**config.mk**
```make
export PLATFORM = asap7
export DESIGN_NAME = seq_game_ctrl
export DESIGN_NICKNAME = d
export VERILOG_FILES = /design/src/rtl/seq_game_ctrl.sv
export SDC_FILE = /design/constraint.sdc
export NUM_CORES = 1
export LEC_CHECK = 0
export BUFFER_PORTS_ARGS = -buffer_cell BUFx4_ASAP7_75t_R
export CORE_MARGIN = 2.5
export CORE_UTILIZATION = 58
export CORNER = TC
export DETAILED_ROUTE_END_ITERATION = 6
export GPL_ROUTABILITY_DRIVEN = 0
export PLACE_DENSITY_LB_ADDON = 0.2
export SETUP_SLACK_MARGIN = 10.0
export SYNTH_ARGS = -nofsm -noshare
export SYNTH_HDL_FRONTEND = slang
export SYNTH_SLANG_ARGS = --single-unit
```
**constraint.sdc**
```tcl
# times in ps, capacitances in fF
create_clock -name clock -period 380 [get_ports clock]
set_input_delay 38 -clock clock [delete_from_list [all_inputs] [get_ports clock]]
set_output_delay 38 -clock clock [all_outputs]
set_load 5 [all_outputs]
```
**src/rtl/seq_game_ctrl.sv**
```systemverilog
// seq_game_ctrl: memory-game round controller; replays the first level ROM steps on the LEDs,
// then checks the player's one-hot presses against the same ROM, growing the level up to 16.
module seq_game_ctrl #(
  parameter int SHOW_TICKS    = 2,
  parameter int GAP_TICKS     = 1,
  parameter int TIMEOUT_TICKS = 8
) (
  input  logic       clock,
  input  logic       reset,
  input  logic       start,
  input  logic       tick,
  input  logic [3:0] btn,
  input  logic [3:0] rom_data,
  output logic [3:0] address,
  output logic [3:0] leds,
  output logic [4:0] level,
  output logic       win,
  output logic       lose
);
  typedef enum logic [2:0] {IDLE, SHOW_ON, SHOW_OFF, INPUT, WIN, LOSE} state_t;
  state_t state, state_n;
  logic [3:0] idx, idx_n;
  logic [4:0] level_n;
  logic [7:0] tcnt, tcnt_n;
  logic pre, pre_n;
  logic last, show_done, gap_done, timeout;
  assign last      = {1'b0, idx} == level - 5'd1;
  assign show_done = tick && tcnt == 8'(SHOW_TICKS - 1);
  assign gap_done  = tick && tcnt == 8'(GAP_TICKS - 1);
  assign timeout   = tick && tcnt == 8'(TIMEOUT_TICKS - 1);
  assign address   = idx;
  assign leds      = state == SHOW_ON ? rom_data : 4'd0;
  assign win       = state == WIN;
  assign lose      = state == LOSE;
  always_ff @(posedge clock or posedge reset)
    if (reset) begin
      state <= IDLE;
      idx   <= '0;
      level <= '0;
      tcnt  <= '0;
      pre   <= 1'b0;
    end else begin
      state <= state_n;
      idx   <= idx_n;
      level <= level_n;
      tcnt  <= tcnt_n;
      pre   <= pre_n;
    end
  // pre marks the dark gap that precedes each replay, before step 0 is lit
  always_comb begin
    state_n = state;
    idx_n   = idx;
    level_n = level;
    pre_n   = pre;
    tcnt_n  = tick ? tcnt + 8'd1 : tcnt;
    case (state)
      IDLE, WIN, LOSE:
        if (start) begin
          state_n = SHOW_OFF;
          level_n = 5'd1;
          idx_n   = '0;
          pre_n   = 1'b1;
        end
      SHOW_ON: if (show_done) state_n = SHOW_OFF;
      SHOW_OFF:
        if (gap_done) begin
          pre_n   = 1'b0;
          state_n = pre || !last ? SHOW_ON : INPUT;
          idx_n   = pre || last ? 4'd0 : idx + 4'd1;
        end
      INPUT:
        if (btn != 4'd0) begin
          if (btn != rom_data) state_n = LOSE;
          else if (!last) begin
            idx_n  = idx + 4'd1;
            tcnt_n = '0;
          end else if (level == 5'd16) state_n = WIN;
          else begin
            state_n = SHOW_OFF;
            level_n = level + 5'd1;
            idx_n   = '0;
            pre_n   = 1'b1;
          end
        end else if (timeout) state_n = LOSE;
      default: state_n = IDLE;
    endcase
    if (state_n != state) tcnt_n = '0;
  end
endmodule

```
==> flow_summary.ini, run 1 <==
[drt]
detailedRoute.firstPassIterationCount = 3
drc = 0
avgViaCountPerCell = 6.90
wl_per_cell_um = 1.88
routed_wirelength_um = 531
routed_via_count = 1954
drt-initial-drc-count = 29
detail-route-antenna-nets = 0

[die]
ios = 27
chip_width_um = 11.7
row_count = 24
core-area_um2 = 43.0
chipHeight_um = 11.7
initial_core_util = 0.602
dieArea_um2 = 136

[power_and_ir_drop]
power_per_cell_area_nw_per_um2 = 11800
power_leakage_nw = 24.2
maximum_ir_drop_on_the_vdd_rail_uv = 2540

[grt]
first_global_vias = 1778
gr-usage-all-layers = 0.0475
grt-ovfl-total = 0
largest_net_degree_at_the_start_of_global_routing = 22
grt_first_pass_wirelength_um = 859

[setup_path]
crit_family = compound AO/OA/AOI/OAI gates
timing.critical_path.cells = OR2x2 -> OA211x2 -> OA21x2 -> OA21x2 -> OR4x2 -> AOI221x1
critical_path_buf_inv_count = 0
reg2reg_to = level[2]$_DFFE_PP0P_
crit-reg2reg-launch = level[0]$_DFFE_PP0P_
critical_path.most_common_cell = OA21x2
critPathSlowestCell = DFFASRHQNx1
timing_worst_setup_path_type = reg -> reg
critical_path.startpoint = level[0]$_DFFE_PP0P_
r2r_slack_ps = 34
cp_num_cells = 6
crit_path_end_kind = flop
worst-endpoint-required_ps = 414
path_max_fanout = 12
cp_slowest_stage_delay_ps = 107
worst-r2r-cell-count = 6
timing.critical_path.arrival_ps = 381
timing.critical_path.to = level[2]$_DFFE_PP0P_
timing.critical_path.from_type = flop

[synthesis]
synth.avg_cell_area_um2 = 0.134
ys.flop_type = DFFASRHQNx1
synth.largest_area_cell = DFFASRHQNx1
async_reset_ff_frac = 1.00
synth_largest_type_area_fraction = 0.307
ys_ff_latch = 21
synth_sequential_area_ratio = 0.307
syn-instance-count = 194
netlist-cell-type-count = 41
yosys_warnings = 1
syn_area_um2 = 25.9
cells_taking_the_most_area_after_synthesis = DFFASRHQNx1 (31%), OA21x2 (5.1%), AND2x2 (5.1%)

[clock_network]
cts_tree = done
cts_hold_repair.buffers = 0
cts_setup_buffers = 0
maximum_clock_path_buffer_count = 2
path_clk_slew_ps = 39
cts_resized = 0
cts_inserted_buffers = 3
clock-sinks = 21
worst_skew_pair.late_latency_ps = 50
cts.htree.levels = 1
clock-root-buffer = BUFx2

[timing]
setup-tns-final_ps = 0
timing.final.hold_violations = 0
maxSlewViolCount = 0
grt_setup_unrepaired = false
timing.hold.ws_ps = 10.6
timing.final.crit_share = 0.911
slew-limit-headroom = 0.405
timing.fmax_mhz = 2890
worst_clock_skew_ps = 5.10
worst_pin_slew_ps = 190
layout_min_cycle_time_ps = 346
finalWorstSetupSlack_ps = 33.7
setup_viol = 0

[placed_design]
io_buffers = 26
dp_slack_ps = 37.4
dp_hpwl_um = 432

[finish]
fillCellCount = 264
finish.net_count = 248
drive_gt1_frac = 0.409
synthToLayoutAreaGrowth_pct = 16.4
antenna_cells_inserted = 0

[min_path]
hold_depth = 2
worstHoldPathType = in -> reg

[run]
cap_violations = 0

[run_status]
run_status = finished, final reports clean
## cells in the mapped netlist (all sizes together), types with 2 or more instances
library cell,number
DFFASRHQN,21
INV,18
AND3,17
AND2,15
OR3,14
OA21,13
BUF,10
NAND2,7
NOR2,7
OA211,7
OR4,7
XOR2,7
OR2,6
AO221,5
AND4,4
AO21,4
AOI21,4
OAI21,4
XNOR2,4
NOR3,3
AND5,2
AO211,2
AO32,2
OR5,2
## placed cells by master, fill, tap and decap left out, types with 5 or more instances in the layout
cell type	n
INVx2	5
OR3x1	14
NAND2x1	7
OA21x2	13
NOR2x1	7
AND2x2	15
OR2x2	6
TIEHIx1	21
OA211x2	7
BUFx4	26
INVx1	13
DFFASRHQNx1	21
XOR2x2	7
AND3x1	15
OR4x1	6
## report_power, final
group          switching, mW  internal [mW]
sequential            0.0246         0.0639
combinational          0.126          0.110
clock                 0.0226        0.00951
total                  0.173          0.184
## registers in the layout, indices dropped and copies added (netlist names)
name     count
state        3
pre          1
level        5
address      4
tcnt         8
## layout make-up
type	count	area (µm²)	area share
Inverter	18	0.860	0.0285
Timing Repair Buffer	27	2.74	0.0909
Sequential cell	21	7.96	0.264
Tie cell	21	0.919	0.0305
Tap cell	48	1.40	0.0464
Clock buffer	3	0.219	0.00725
Clock inverter	1	0.0875	0.00290
Multi-Input combinational cell	144	16.0	0.529
## worst min path at each step
| stage | slack (ps) | endpoint | startpoint |
|---|---|---|---|
| after CTS | 10 | level[2]$_DFFE_PP0P_ | start |
| after detailed placement | 73 | level[2]$_DFFE_PP0P_ | start |
| after global placement | 72 | level[2]$_DFFE_PP0P_ | start |
| after floorplan | 59 | address[0]$_DFFE_PP0P_ | reset |
| after global routing | 9 | level[2]$_DFFE_PP0P_ | start |
| final | 11 | level[2]$_DFFE_PP0P_ | start |
## per-layer routing
metal  global-route usage  vias to the layer above  wire, µm
M5                 0.0120                        0        10
M2                 0.0962                     1074       193
M7                      0                        -         0
M4                 0.0265                       11        65
M1                      -                      760         -
M3                 0.0957                      109       261
M6                      0                        0         0
## metrics by stage
stage               area, µm²  power [mW]   util  instances
floorplan                26.8       0.302      -        214
global placement         29.8       0.324  0.693        279
detailed placement       29.8       0.326  0.693        279
CTS                      30.2       0.357  0.701        283
global route             30.2       0.371  0.701        283
finish                   30.2       0.357  0.701        283
## cells by family after synthesis
logic type	after synthesis	share of synthesized area
AO/OA/AOI/OAI	48	0.236
XOR/XNOR	11	0.0687
AND/OR/NAND/NOR	85	0.311
other	1	0.00169
buffers and inverters	28	0.0748
flip-flops	21	0.307
Note: power is estimated with default switching activity, not from simulation.
==> run 2, diff against run 1 <==
--- a/config.mk
+++ b/config.mk
@@ -11,7 +11,7 @@
 export CORNER = TC
 export DETAILED_ROUTE_END_ITERATION = 6
 export GPL_ROUTABILITY_DRIVEN = 0
-export PLACE_DENSITY_LB_ADDON = 0.2
+export PLACE_DENSITY = 0.86
 export SETUP_SLACK_MARGIN = 10.0
 export SYNTH_ARGS = -nofsm -noshare
 export SYNTH_HDL_FRONTEND = slang
==> run 2 against run 1 <==
Worst hold slack better by 3.7 ps. Critical path depth stayed put. Via count is 3.2% higher. Register-to-register slack better by 11 ps. Utilization is 0.47 points higher. Combinational power hardly changed. Fmax is 3.4% higher. Power is 2.6% higher. Sequential power is 1% lower. Critical path type unchanged. Largest cell class unchanged. Clock skew is 0.083 ps higher. Highest routed layer unchanged. Global-route usage hardly changed.
==> flow_summary.ini, run 2 (synthesis results as in run 1) <==
[die]
ios = 27
row_count = 24
core-area_um2 = 43.0
initial_core_util = 0.602
chipHeight_um = 11.7
dieArea_um2 = 136
chip_width_um = 11.7

[setup_path]
timing_worst_setup_path_type = reg -> reg
worst-endpoint-required_ps = 412
timing.critical_path.arrival_ps = 367
reg2reg_to = level[2]$_DFFE_PP0P_
crit-reg2reg-launch = level[2]$_DFFE_PP0P_
critPathSlowestCell = DFFASRHQNx1
worst-r2r-cell-count = 6
cp_slowest_stage_delay_ps = 98
path_max_fanout = 10
timing.critical_path.cells = XOR2x2 -> OR4x1 -> AO31x2 -> OA21x2 -> OR4x2 -> AOI221x1
crit_path_end_kind = flop
timing.critical_path.from_type = flop
r2r_slack_ps = 45

[min_path]
hold_depth = 2
hold_end = level[2]$_DFFE_PP0P_
worstHoldPathType = in -> reg
hold_start = start

[clock_network]
cts.htree.levels = 1
clock-root-buffer = BUFx2
maximum_clock_path_buffer_count = 2
cts_hold_repair.buffers = 0
cts_setup_buffers = 0
path_clk_slew_ps = 38
clock-sinks = 21
worst_skew_pair.late_latency_ps = 49
cts_inserted_buffers = 3
cts_resized = 0
cts_tree = done

[drt]
drc = 0
detailedRoute.firstPassIterationCount = 2
wl_per_cell_um = 1.90
detail-route-antenna-nets = 0
routed_wirelength_um = 541
avgViaCountPerCell = 7.10
routed_via_count = 2016
drt-initial-drc-count = 72

[timing]
timing.final.crit_share = 0.881
worst_pin_slew_ps = 182
maxSlewViolCount = 0
slew-limit-headroom = 0.430
layout_min_cycle_time_ps = 335
setup-tns-final_ps = 0
timing.fmax_mhz = 2990
timing.final.hold_violations = 0
grt_setup_unrepaired = false
worst_clock_skew_ps = 5.19
setup_viol = 0

[grt]
first_global_vias = 1751
grt_first_pass_wirelength_um = 872
gr-usage-all-layers = 0.0476
grt-ovfl-total = 0
largest_net_degree_at_the_start_of_global_routing = 22

[power_and_ir_drop]
maximum_ir_drop_on_the_vdd_rail_uv = 3260
power_per_cell_area_nw_per_um2 = 12100
power_leakage_nw = 24.5
overall_power_consumption_uw = 366

[finish]
synthToLayoutAreaGrowth_pct = 17.2
regArea_um2 = 7.96
max_flop_register = tcnt
flip_flop_count_of_the_largest_register_after_layout = 8
antenna_cells_inserted = 0
utilization_after_layout = 0.705
drive_gt1_frac = 0.411
finish.net_count = 249
final_cell_mix = BUFx4 (26), DFFASRHQNx1 (21), TIEHIx1 (21)
multiInputGateArea_um2 = 16.0
fillCellCount = 251
layout.cells.most_common = BUFx4

[placed_design]
io_buffers = 26
dp_hpwl_um = 435

[run_status]
run_status = finished, final reports clean

[run]
cap_violations = 0
==> run 2: cell count changes in the layout (fill, tap and decap cells not counted) <==
cell / change
BUFx10: +1
BUFx3: +1
INVx4: -1
==> run 2: worst max-delay path: cells and delay by family, from the launching register on <==
family / cells / cell delay (ps)
XOR/XNOR: 1 / 43
AO/OA/AOI/OAI: 3 / 81
AND/OR/NAND/NOR: 2 / 94
flip-flops: 1 / 98
==> run 2: layout make-up <==
type | instances | area share
flip-flops and latches | 21 | 0.262
inverters | 18 | 0.0283
tie cells | 21 | 0.0303
repair buffers | 28 | 0.0932
clock buffers | 4 | 0.0139
multi-input cells | 144 | 0.526
well taps | 48 | 0.0461
==> run 2: worst max-delay path by stage <==
stage                          from                   end  slack (ps)
2_1_floorplan  level[0]$_DFFE_PP0P_  level[2]$_DFFE_PP0P_          68
3_3_place_gp   level[0]$_DFFE_PP0P_  level[2]$_DFFE_PP0P_          52
3_5_place_dp   level[2]$_DFFE_PP0P_  level[2]$_DFFE_PP0P_          48
4_1_cts        level[2]$_DFFE_PP0P_  level[2]$_DFFE_PP0P_          46
5_1_grt        level[2]$_DFFE_PP0P_  level[2]$_DFFE_PP0P_          34
6_report       level[2]$_DFFE_PP0P_  level[2]$_DFFE_PP0P_          45
==> run 2: stage by stage <==
stage               worst slack (ps)  hold slack, ps  instance area (µm²)  instances
floorplan                       68.1            58.6                 26.8        214
detailed placement              48.3            73.7                 29.9        280
finish                          45.1            14.4                 30.4        284
CTS                             46.4            14.5                 30.4        284
global placement                52.2            72.0                 29.9        280
global route                    34.4            14.4                 30.4        284
==> run 2: per-layer routing <==
| layer | GRT usage | routed length, µm | up-vias |
|---|---|---|---|
| M1 | - | - | 761 |
| M2 | 0.108 | 196 | 1108 |
| M3 | 0.0872 | 255 | 135 |
| M4 | 0.0244 | 75 | 12 |
| M5 | 0.0129 | 14 | 0 |
| M6 | 0 | 0 | 0 |
| M7 | 0 | 0 | - |
==> run 2: where the power goes <==
part | switching [mW] | total (mW) | internal [mW]
Clock | 0.0214 | 0.0406 | 0.0192
Combinational | 0.127 | 0.238 | 0.111
Sequential | 0.0234 | 0.0872 | 0.0639
